**src/rtl/mem_dumper_pkg.sv**
```systemverilog
// Shared definitions for the memory dumper: FSM states and UART framing.
package mem_dumper_pkg;

  typedef enum logic [2:0] {
    IDLE,
    READ,
    SEND,
    WAIT,
    FINISH
  } state_t;

  localparam int DATA_BITS            = 8;
  localparam int STOP_BITS            = 1;
  localparam int FRAME_BITS           = 1 + DATA_BITS + STOP_BITS;
  localparam int DEFAULT_CLKS_PER_BIT = 104;

endpackage

```
**src/rtl/mem_dumper_uart_tx.sv**
```systemverilog
// 8N1 UART transmitter, LSB first. tx_busy rises the cycle after tx_start
// and falls once the stop bit has been on the line for CLKS_PER_BIT cycles.
module uart_tx
  import mem_dumper_pkg::*;
#(
  parameter int CLKS_PER_BIT = DEFAULT_CLKS_PER_BIT
) (
  input  logic                 clk,
  input  logic                 n_reset,
  input  logic                 tx_start,
  input  logic [DATA_BITS-1:0] tx_data,
  output logic                 tx,
  output logic                 tx_busy
);

  localparam int CW = $clog2(CLKS_PER_BIT + 1);
  localparam int BW = $clog2(FRAME_BITS + 1);

  logic [CW-1:0]        clk_cnt;
  logic [BW-1:0]        bit_cnt;
  // Bits still to be sent after the one on the line; the stop bit sits on top
  logic [DATA_BITS:0]   shift;

  // Bit timer and shift register; the line is driven straight from a flop
  always_ff @(posedge clk or negedge n_reset) begin
    if (!n_reset) begin
      tx      <= 1'b1;
      tx_busy <= 1'b0;
      clk_cnt <= '0;
      bit_cnt <= '0;
      shift   <= '1;
    end else if (!tx_busy) begin
      if (tx_start) begin
        tx_busy <= 1'b1;
        tx      <= 1'b0;
        shift   <= {1'b1, tx_data};
        clk_cnt <= '0;
        bit_cnt <= '0;
      end
    end else if (clk_cnt == CW'(CLKS_PER_BIT - 1)) begin
      clk_cnt <= '0;
      if (bit_cnt == BW'(FRAME_BITS - 1)) begin
        tx_busy <= 1'b0;
        tx      <= 1'b1;
      end else begin
        bit_cnt <= bit_cnt + 1'b1;
        tx      <= shift[0];
        shift   <= {1'b1, shift[DATA_BITS:1]};
      end
    end else begin
      clk_cnt <= clk_cnt + 1'b1;
    end
  end

endmodule

```
**src/rtl/mem_dumper.sv**
```systemverilog
// Reads len bytes starting at base_adr and streams them out over the UART.
// adr always shows the current read address so the external bus never glitches.
module mem_dumper
  import mem_dumper_pkg::*;
#(
  parameter int CLKS_PER_BIT = DEFAULT_CLKS_PER_BIT,
  parameter int READ_CYCLES  = 2,
  parameter int ADR_W        = 21
) (
  input  logic                 clk,
  input  logic                 n_reset,
  input  logic                 start,
  input  logic [ADR_W-1:0]     base_adr,
  input  logic [ADR_W-1:0]     len,
  output logic [ADR_W-1:0]     adr,
  output logic                 read,
  input  logic [DATA_BITS-1:0] data,
  output logic                 tx,
  output logic                 busy,
  output logic                 done
);

  localparam int RCW = $clog2(READ_CYCLES + 1);

  state_t               state;
  logic [ADR_W-1:0]     remaining;
  logic [RCW-1:0]       rd_cnt;
  logic [DATA_BITS-1:0] byte_q;
  logic                 tx_start;
  logic                 tx_busy;

  // Dump sequencer: all bus and handshake outputs are registered here.
  // The cycle after FINISH is spent in IDLE with busy still high so that the
  // done pulse and the busy drop land one cycle apart; start is ignored then.
  always_ff @(posedge clk or negedge n_reset) begin
    if (!n_reset) begin
      state     <= IDLE;
      adr       <= '0;
      remaining <= '0;
      rd_cnt    <= '0;
      byte_q    <= '0;
      read      <= 1'b0;
      busy      <= 1'b0;
      done      <= 1'b0;
      tx_start  <= 1'b0;
    end else begin
      case (state)
        IDLE: begin
          done <= 1'b0;
          busy <= 1'b0;
          if (start && !busy) begin
            adr       <= base_adr;
            remaining <= len;
            busy      <= 1'b1;
            if (len == '0) begin
              state <= FINISH;
            end else begin
              state  <= READ;
              read   <= 1'b1;
              rd_cnt <= '0;
            end
          end
        end
        READ: begin
          if (rd_cnt == RCW'(READ_CYCLES - 1)) begin
            byte_q   <= data;
            read     <= 1'b0;
            tx_start <= 1'b1;
            state    <= SEND;
          end else begin
            rd_cnt <= rd_cnt + 1'b1;
          end
        end
        SEND: begin
          tx_start  <= 1'b0;
          adr       <= adr + 1'b1;
          remaining <= remaining - 1'b1;
          state     <= WAIT;
        end
        WAIT: begin
          if (!tx_busy) begin
            if (remaining != '0) begin
              state  <= READ;
              read   <= 1'b1;
              rd_cnt <= '0;
            end else begin
              state <= FINISH;
            end
          end
        end
        FINISH: begin
          done  <= 1'b1;
          state <= IDLE;
        end
        default: begin
          state <= IDLE;
        end
      endcase
    end
  end

  uart_tx #(
    .CLKS_PER_BIT(CLKS_PER_BIT)
  ) u_uart_tx (
    .clk     (clk),
    .n_reset (n_reset),
    .tx_start(tx_start),
    .tx_data (byte_q),
    .tx      (tx),
    .tx_busy (tx_busy)
  );

endmodule
```
**config.mk**
```make
export PLATFORM = ihp-sg13g2
export DESIGN_NAME = mem_dumper
export DESIGN_NICKNAME = d
export VERILOG_FILES = /design/src/rtl/mem_dumper_pkg.sv /design/src/rtl/mem_dumper_uart_tx.sv /design/src/rtl/mem_dumper.sv
export SDC_FILE = /design/constraint.sdc
export NUM_CORES = 1
export LEC_CHECK = 0
export BUFFER_PORTS_ARGS = -buffer_cell sg13g2_buf_1
export CORE_MARGIN = 25
export CORE_UTILIZATION = 53
export CTS_BUF_LIST = sg13g2_buf_8
export DETAILED_ROUTE_END_ITERATION = 10
export PLACE_DENSITY = 0.8
export SKIP_CTS_REPAIR_TIMING = 1
export SYNTH_ARGS = -nofsm -noshare
export SYNTH_HDL_FRONTEND = slang
export SYNTH_SLANG_ARGS = --single-unit
```
**constraint.sdc**
```tcl
create_clock -name clk -period 1.1 [get_ports clk]
set_input_delay 0.22 -clock clk [delete_from_list [all_inputs] [get_ports clk]]
set_output_delay 0.22 -clock clk [all_outputs]
set_load 0.005 [all_outputs]
```
# --- Yosys cells after proc, flatten, opt, wreduce, memory -nomap -nowiden ---
# Cells that the tools add are included.
word_totals:
  regBits: 81
  word_cells: 97
  out_inout_bits: 25
classes:
  eq_ne: 15
  n_reduce_logical: 18
  add_sub_neg: 5
  muxes: 45
op_table:
  columns: ["operator", "n"]
  rows:
  - ["21-bit case mux with 2 select lines", 2]
  - ["21-bit 2-to-1 mux", 2]
  - ["9-bit 2-to-1 mux", 4]
  - ["21-bit by 1-bit adder with 21-bit output, second input constant", 1]
  - ["21-bit zero test", 1]
  - ["7-bit 2-to-1 mux", 3]
  - ["21-bit nonzero test", 1]
  - ["21-bit by 1-bit subtractor with 21-bit output, second input constant", 1]
  - ["4-bit 2-to-1 mux", 4]
  - ["2-bit inequality test, second input constant", 8]
  - ["1-bit 2-to-1 mux", 15]
  - ["3-bit 2-to-1 mux", 5]
  - ["3-bit case mux with 4 select lines", 1]
  - ["6-bit AND reduction", 2]
  - ["2-bit 2-to-1 mux", 5]
  - ["2-bit AND reduction", 4]
  - ["2-bit nonzero test", 4]
  - ["7-bit by 1-bit adder with 7-bit output, second input constant", 1]
  - ["7-bit == test, second input constant", 1]
  - ["3-bit by 2-bit == test with 1-bit output, second input constant", 2]
  - ["2-bit case mux with 3 select lines", 1]
  - ["3-bit AND reduction", 2]
  - ["4-bit by 1-bit adder with 4-bit output, second input constant", 1]
  - ["4-bit == test, second input constant", 1]
  - ["other kinds (10)", 11]

# --- Depth between registers and ports, before layout ---
# Gate-level depths: netlist of the first run.
logic_depth:
  depth_word: 4
  mapped_depth: 8
  mapped_depth_nobuf: 5

# --- By module ---
# Synthesis of the first run repeated with hierarchy kept, for this count alone.
hier_totals:
  hier_cells: 500
  hier_area_um2: 7839.3
modules_own_cells:
  columns: ["mod", "cells_per_inst", "n_inst", "area_each_um2", "seq_area_each_um2"]
  rows:
  - ["mem_dumper", 386, 1, 5926.9, 2890.3]
  - ["uart_tx", 114, 1, 1912.3, 1028.8]

# --- Least setup slack after synthesis of the first run ---
# No wires, ideal clock.
synth_path:
  path_kind: "register to register"
  startpoint: "register adr[0]"
  endpoint: "register adr[20]"
  path_buffers: 0
  setup_ns: 0.139
  required_ns: 0.961
  synth_period_minus_slack_ns: 1.191
  stages_incl_launch_ff: 6
  arrival_ns: 1.052
  path_slack_ns: -0.091
  cell_sequence: "dfrbpq_1 nand3_1 nor3_2 and4_2 nand4_1 a221oi_1"
synth_via:
  elab_chain_cells: 2
synth_rtl:
  columns: ["element", "line_no", "source"]
  rows:
  - ["start: declaration", "mem_dumper.sv:15", "output logic [ADR_W-1:0] adr,"]
  - ["start signal: assignment", "mem_dumper.sv:52", "adr <= base_adr;"]
  - ["start signal: assignment", "mem_dumper.sv:76", "adr <= adr + 1'b1;"]
  - ["21-bit by 1-bit adder with 21-bit output", "mem_dumper.sv:76", null]
  - ["21-bit case mux with 2 select lines", "mem_dumper.sv:47", "case (state)"]
# No other way between the ends.
# A chain may end at the register's enable or synchronous reset.

# --- Worst setup path after layout of the first run ---
layout_path:
  startpoint: "register adr[0]"
  endpoint: "register adr[17]"
# Same word-level chain as after synthesis.

==> impl_metrics.ini, run 1 <==
[status]
status = finished, violations left
failed_checks = fanout limit, setup timing

[power_and_ir_drop]
leakagePower_uw = 0.355
vdd_drop_max_mv = 8.19
power_density_nw_per_um2 = 570

[logic_synthesis]
yosys.area.top_type = dfrbpq_1
syn_nets = 555
synthesis.instances = 502
yosys_register_bits = 80
synth_area_leaders = dfrbpq_1, o21ai_1, nand3_1
synth.avg_cell_area_um2 = 15.9
ys_seq_area_share_pct = 49.0
syn_area_um2 = 8000
synth_top_area_share_pct = 49.0
synth_warnings = 1
yosysUniqueCellTypes = 35

[timing]
fin_crit_sh_pct = 105
skew_ps = 4.42
fanout_violations = 1
slew_headroom_pct = 91.4
post-route-min-period_ps = 1160
worst_slew_pin_slew_ps = 217
setup_viol = 8
fmax_mhz = 862
rsz0062_at_grt = yes
hold_ws_ps = 166
drv_slew = 0
setup_slack_ps = -60.4
finalHoldViolCount = 0

[placement]
port_buffers = 77
place_inst = 694
placed_area_um2 = 9550
hpwl_um = 14300
dp_slack_ps = -182
gp_congestion = 0.527

[worst_setup_path]
crit_arrival_ps = 1270
worstPathMaxFanout = 3
cp.required_ps = 1210
critPathKind = reg2reg
start_kind = flip-flop
worstSetupEndpointType = flip-flop

[cells_and_area]
n_antenna_cell = 0
syn2layout_area_growth_pct = 28.2
stdcell_area_um2 = 10300
layout_common_cells = buf_1, dfrbpq_1, o21ai_1, nand3_1, nand2_1
nNetsFinal = 775
drive_gt1_share_pct = 13.5
layout_commonest_cell = buf_1
fillCellCount = 690
layout.cells.non_filler = 732

[clock_tree]
cts_max_level = 4
numCtsBuffers = 17
cts_root_buffer = buf_8
worstSkewPairLatency_ps = 230
tritoncts = built
clkSinkCount = 80
cts.clk_slew.worst_paths_ps = 30
clock_path_buffers = 2

[floorplan]
rows = 32
die_h_um = 173
fp.coreArea_um2 = 14800
io-pin-count = 78
well_tap_count = 0
fp.dieW_um = 173
die_area_um2 = 29900
initial_utilization_pct = 54.1

[grt]
overflow = 0
grtUsageTotal_pct = 8.06
grt_pass1_wl_um = 28800
grt_pass1_vias = 4577
grt_max_degree = 17
antenna_found_initial = 0

[route]
finalWirelength_um = 18100
ant_nets = 0
first_pass_iters = 4
drc = 0
drtIter0Drc = 409
wl_per_cell_um = 24.7
via_count = 4636
viasPerCell = 6.33

[flow_run]
cap_viol_max_count = 0

[worst_hold_path]
hold_path.class = in2reg
[state kept, by name, summed over array words and instances, names as in the netlist]
register and count:
read 1, done 1, tx_start 1, u_uart_tx.tx 1, byte_q 8, u_uart_tx.tx_busy 1
u_uart_tx.bit_cnt 4, adr 21, u_uart_tx.shift 8, u_uart_tx.clk_cnt 7, remaining 21, rd_cnt 2
busy 1, state 3
[worst paths after layout]
| kind | start | depth (start not counted) | end | slack (ps) |
|---|---|---|---|---|
| max reg2reg | adr[0] | 7 | adr[17] | -60 |
| min in group asynchronous | n_reset | 1 | remaining[10] | 320 |
| min | base_adr[5] | 3 | adr[5] | 170 |
| max in group asynchronous | n_reset | 3 | adr[7] | 410 |
| min reg2reg | u_uart_tx.tx | 2 | u_uart_tx.tx | 290 |
| max | adr[0] | 7 | adr[17] | -60 |
[cell usage after synthesis, drive strengths merged]
master	count
dfrbpq	80
o21ai	54
nand3	50
nand2	45
buf	32
inv	29
nor2	28
a21oi	21
nor3	19
a22oi	18
mux2	18
and2	17
nand4	15
a21o	9
nor4	9
nand2b	8
nand3b	8
a221oi	7
and3	6
nor2b	6
or2	6
or4	6
and4	4
xor2	4
or3	2
xnor2	1
[per-layer routing]
metal   up-vias  routed length, µm  global-route usage (%)
Metal3      183               7690                    12.1
Metal1     2300                  -                       -
Metal2     2151               9510                    21.0
Metal4        2                858                  0.0732
Metal5        -                  9                       0
[metrics by stage]
stage / utilization (%) / power [µW] / setup TNS (ps)
3_5_place_dp: 64.5 / 3930 / -2300
5_1_grt: 69.3 / 6010 / -1750
3_3_place_gp: 64.5 / 3920 / -1830
6_report: 69.3 / 5840 / -247
2_1_floorplan: - / 3800 / -154
4_1_cts: 67.7 / 5880 / -725
[worst max-delay path, cell delays in order (launching register included)]
cell and delay, ps:
dfrbpq_2 180, nand3_1 140, nor3_2 160, buf_1 100, and4_2 170, buf_2 90, and3_1 120, o21ai_1 60
[final cells by class]
| cell class | instances | area, µm² | share of cell area, % |
|---|---|---|---|
| flip-flops and latches | 80 | 3930 | 38.3 |
| multi-input cells | 361 | 3740 | 36.4 |
| repair buffers | 233 | 1960 | 19.1 |
| clock buffers | 17 | 401 | 3.91 |
| inverters | 29 | 158 | 1.54 |
| clock inverters | 12 | 65.3 | 0.637 |
[power breakdown]
group / total (µW) / internal, µW / switching, µW
registers: 3750 / 3740 / 10.8
logic: 148 / 68.9 / 79.2
clock network: 1950 / 1160 / 790
[cell families after synthesis]
| group | share of synthesized area, % |
|---|---|
| AOI/OAI and AO/OA | 13.7 |
| xor gates and xnor gates | 0.907 |
| buffers and inverters | 5.53 |
| DFF | 49.0 |
| muxes | 4.08 |
| and+or+nand+nor | 26.8 |
No activity file was read; power rests on OpenSTA's default activity.
==> inputs of run 2 (changes only) <==
--- a/config.mk
+++ b/config.mk
@@ -5,12 +5,12 @@
 export SDC_FILE = /design/constraint.sdc
 export NUM_CORES = 1
 export LEC_CHECK = 0
-export BUFFER_PORTS_ARGS = -buffer_cell sg13g2_buf_1
 export CORE_MARGIN = 25
-export CORE_UTILIZATION = 53
+export CORE_UTILIZATION = 50
 export CTS_BUF_LIST = sg13g2_buf_8
 export DETAILED_ROUTE_END_ITERATION = 10
-export PLACE_DENSITY = 0.8
+export DONT_BUFFER_PORTS = 1
+export PLACE_DENSITY = 0.7
 export SKIP_CTS_REPAIR_TIMING = 1
 export SYNTH_ARGS = -nofsm -noshare
 export SYNTH_HDL_FRONTEND = slang
==> impl_metrics.ini, run 2 (synthesized netlist as in run 1, its figures left out) <==
[status]
failed_checks = fanout limit, setup timing
status = finished, violations left

[route]
ant_nets = 0
drtIter0Drc = 272
wl_metal4_um = 499
via_count = 4019
finalWirelength_um = 16700
metal2_length_um = 8580
viasPerCell = 6.38
drc = 0
top_layer_used = Metal4
first_pass_iters = 4
wl_metal3_um = 7620
wl_per_cell_um = 26.5

[clock_tree]
clock_path_buffers = 2
clkSinkCount = 80
cts.clk_slew.worst_paths_ps = 30
tritoncts = built
worstSkewPairLatency_ps = 230
cts_root_buffer = buf_8
numCtsBuffers = 17
cts_max_level = 4

[worst_setup_path]
start_kind = flip-flop
cp.required_ps = 1200
critPathKind = reg2reg
worstSetupEndpointType = flip-flop
worstPathMaxFanout = 4
crit_arrival_ps = 1260

[timing]
setup_tns_ps = -370
fmax_mhz = 865
fanout_violations = 1
finalHoldViolCount = 0
setup_slack_ps = -55.9
fin_crit_sh_pct = 105
skew_ps = 8.53
rsz0062_at_grt = yes
post-route-min-period_ps = 1160
drv_slew = 0
worst_slew_pin_slew_ps = 194
setup_viol = 12
slew_headroom_pct = 92.3

[floorplan]
fp.coreArea_um2 = 15700
rows = 33
fp.dieW_um = 177
die_area_um2 = 31200
well_tap_count = 0
die_h_um = 177
initial_utilization_pct = 51.0
io-pin-count = 78

[grt]
antenna_found_initial = 0
overflow = 0
grt_pass1_vias = 4004
grtUsageTotal_pct = 7.20
grt_pass1_wl_um = 25900
grt_max_degree = 81

[cells_and_area]
nNetsFinal = 671
layout_commonest_cell = buf_1
drive_gt1_share_pct = 13.8
layout.cells.non_filler = 630
layout_common_cells = buf_1, dfrbpq_1, o21ai_1, nand3_1, nand2_1
top_regs = adr (21), remaining (21)
n_antenna_cell = 0
syn2layout_area_growth_pct = 18.3
utilization_pct = 60.4

[placement]
place_inst = 586
hpwl_um = 12600
dp_slack_ps = -288
gp_congestion = 0.527
port_buffers = 0

[power_and_ir_drop]
power_density_nw_per_um2 = 608
vdd_drop_max_mv = 21.7
leakagePower_uw = 0.443

[worst_hold_path]
hold_path.class = in2async

[flow_run]
cap_viol_max_count = 0
-- run 2: changes by cell type in the layout (fill, tap and decap cells not counted), sizes merged --
cell | before | now
buf | 250 | 146
inv | 41 | 43
-- run 2: layout make-up --
class	count	area [µm²]
repair buffers	129	1150
multi-input cells	361	3750
flip-flops and latches	80	3930
clock inverters	14	76.2
fillers	822	6220
clock buffers	17	401
inverters	29	158
-- run 2: metal layers --
layer   vias up  GRT usage, %
Metal1     2104             -
Metal2     1846          17.5
Metal3       69          11.9
Metal4        0        0.0864
Metal5        -             0
-- run 2: path summary, 6_finish.rpt --
check | cells past startpoint | from | to | slack, ps
max | 7 | adr[3] | adr[17] | -60
min | 0 | n_reset | remaining[8] | 100
max reg2reg | 7 | adr[3] | adr[17] | -60
min reg2reg | 1 | rd_cnt[1] | rd_cnt[1] | 300
max in group asynchronous | 0 | n_reset | u_uart_tx.clk_cnt[6] | 950
min in group clk | 2 | base_adr[5] | adr[5] | 100
-- run 2: power breakdown --
group          total [µW]  switching [µW]  internal [µW]
Sequential           3750            9.81           3740
Combinational        29.7            10.9           18.7
Clock                1980             819           1160
Total                5760             840           4920
-- run 2: per-stage QoR --
step	total power (µW)	cell area [µm²]	hold WS [ps]
global route	5920	9470	79.8
detailed placement	3810	8740	287
finish	5760	9470	99.7
floorplan	3800	8020	267
CTS	5790	9220	83.7
global placement	3810	8740	282
-- run 2: worst max-delay path, stage by stage (launching register included) --
cell,delay [ps]
dfrbpq_1,180
nand3_1,150
nor3_2,180
and4_2,240
buf_2,100
buf_8,70
a22oi_1,60
o21ai_1,50
==> inputs of run 3 (changes only) <==
--- a/config.mk
+++ b/config.mk
@@ -7,7 +7,7 @@
 export LEC_CHECK = 0
 export CORE_MARGIN = 25
 export CORE_UTILIZATION = 50
-export CTS_BUF_LIST = sg13g2_buf_8
+export CTS_BUF_LIST = sg13g2_buf_8 sg13g2_buf_16
 export DETAILED_ROUTE_END_ITERATION = 10
 export DONT_BUFFER_PORTS = 1
 export PLACE_DENSITY = 0.7
==> impl_metrics.ini, run 3 (synthesized netlist as in run 1, its figures left out) <==
[status]
status = finished, violations left
failed_checks = fanout limit, setup timing

[placement]
dp_slack_ps = -288
hpwl_um = 12600
placed_area_um2 = 8740
port_buffers = 0
gp_congestion = 0.527
place_inst = 586

[power_and_ir_drop]
vdd_drop_max_mv = 31.5
p_sw_uw = 1030
internal_power_uw = 5970
power_frac_comb_pct = 0.4
power_density_nw_per_um2 = 714
leakagePower_uw = 0.433
clkPwrFrac_pct = 46.0
p_seq_share_pct = 53.6
netSwitchingFraction_pct = 14.7

[clock_tree]
cts_max_level = 4
clock_path_buffers = 2
clkSinkCount = 80
worstSkewPairLatency_ps = 290
numCtsBuffers = 17
tritoncts = built
cts.clk_slew.worst_paths_ps = 30
cts_root_buffer = buf_8

[cells_and_area]
layout_common_cells = buf_1, dfrbpq_1, o21ai_1, nand3_1, nand2_1
top_regs = adr (21), remaining (21)
n_antenna_cell = 0
syn2layout_area_growth_pct = 22.4
stdcell_area_um2 = 9800
layout_commonest_cell = buf_1
drive_gt1_share_pct = 14.1
nNetsFinal = 671
layout.cells.non_filler = 630

[timing]
setup_viol = 13
fmax_mhz = 872
fanout_violations = 1
rsz0062_at_grt = yes
setup_slack_ps = -47.2
post-route-min-period_ps = 1150
slew_headroom_pct = 92.3
setup_tns_ps = -284
drv_slew = 0
skew_ps = 9.53
finalHoldViolCount = 0
fin_crit_sh_pct = 104
hold_ws_ps = 32.9
worst_slew_pin_slew_ps = 194

[worst_setup_path]
critPathKind = reg2reg
cp_slowest_cell = and4_2
worstPathMaxFanout = 4
crit_arrival_ps = 1300
worstSetupEndpointType = flip-flop
start_kind = flip-flop
crit_chain = nand3_1 -> nor3_2 -> and4_2 -> nand4_1 -> a221oi_1
cp.required_ps = 1260
worst_path_dominant_cell_family = simple AND/OR/NAND/NOR gates
critPathMaxStageDelay_ps = 240
worst-path-buf-inv = 0

[floorplan]
well_tap_count = 0
io-pin-count = 78
die_h_um = 177
rows = 33
fp.dieW_um = 177
fp.coreArea_um2 = 15700
initial_utilization_pct = 51.0
die_area_um2 = 31200

[route]
drc = 0
drtIter0Drc = 315
ant_nets = 0
via_count = 4063
wl_per_cell_um = 26.4
viasPerCell = 6.45
finalWirelength_um = 16600
first_pass_iters = 4

[grt]
grt_max_degree = 81
grtUsageTotal_pct = 7.20
grt_pass1_wl_um = 26000
overflow = 0
antenna_found_initial = 0
grt_pass1_vias = 3997

[flow_run]
cap_viol_max_count = 0

[worst_hold_path]
hold_path.class = in2async
## run 3: layer usage
| layer | wire [µm] | global-route usage (%) |
|---|---|---|
| Metal2 | 8560 | 17.8 |
| Metal3 | 7620 | 11.6 |
| Metal4 | 462 | 0.0864 |
| Metal5 | 0 | 0 |
## run 3: final timing paths
check / from / to / slack [ps] / cells past startpoint
worst max-delay path: adr[3] / adr[20] / -50 / 5
worst min-delay path: n_reset / remaining[8] / 30 / 0
worst max register to register: adr[3] / adr[20] / -50 / 5
worst min register to register: rd_cnt[1] / rd_cnt[1] / 300 / 1
max in group asynchronous: n_reset / u_uart_tx.clk_cnt[2] / 1010 / 0
min in group clk: base_adr[5] / adr[5] / 40 / 2
## run 3: metrics by stage
step	util, %	total power [µW]
after detailed placement	55.7	3810
final	62.5	7000
after CTS	61.0	7040
after global routing	62.5	7170
after global placement	55.7	3810
after floorplan	-	3800
## run 3: worst reg2reg max path, stage by stage, from the launching register on
cell      delay (ps)
dfrbpq_1         180
nand3_1          150
nor3_2           190
and4_2           240
nand4_1          110
a221oi_1         150
## run 3: power by group through the flow
stage          Sequential [µW]  Combinational [µW]  Clock, µW
6_report                  3750                30.5       3220
5_1_grt                   3750                33.9       3380
4_1_cts                   3750                29.6       3260
3_5_place_dp              3780                29.0          0
3_3_place_gp              3780                28.3          0
2_1_floorplan             3780                23.9          0
## run 3: area by class of cell
type | instances | area, µm²
clock buffers | 17 | 749
clock inverters | 14 | 76.2
fillers | 790 | 5890
inverters | 29 | 158
multi-input cells | 361 | 3750
flip-flops and latches | 80 | 3930
repair buffers | 129 | 1130
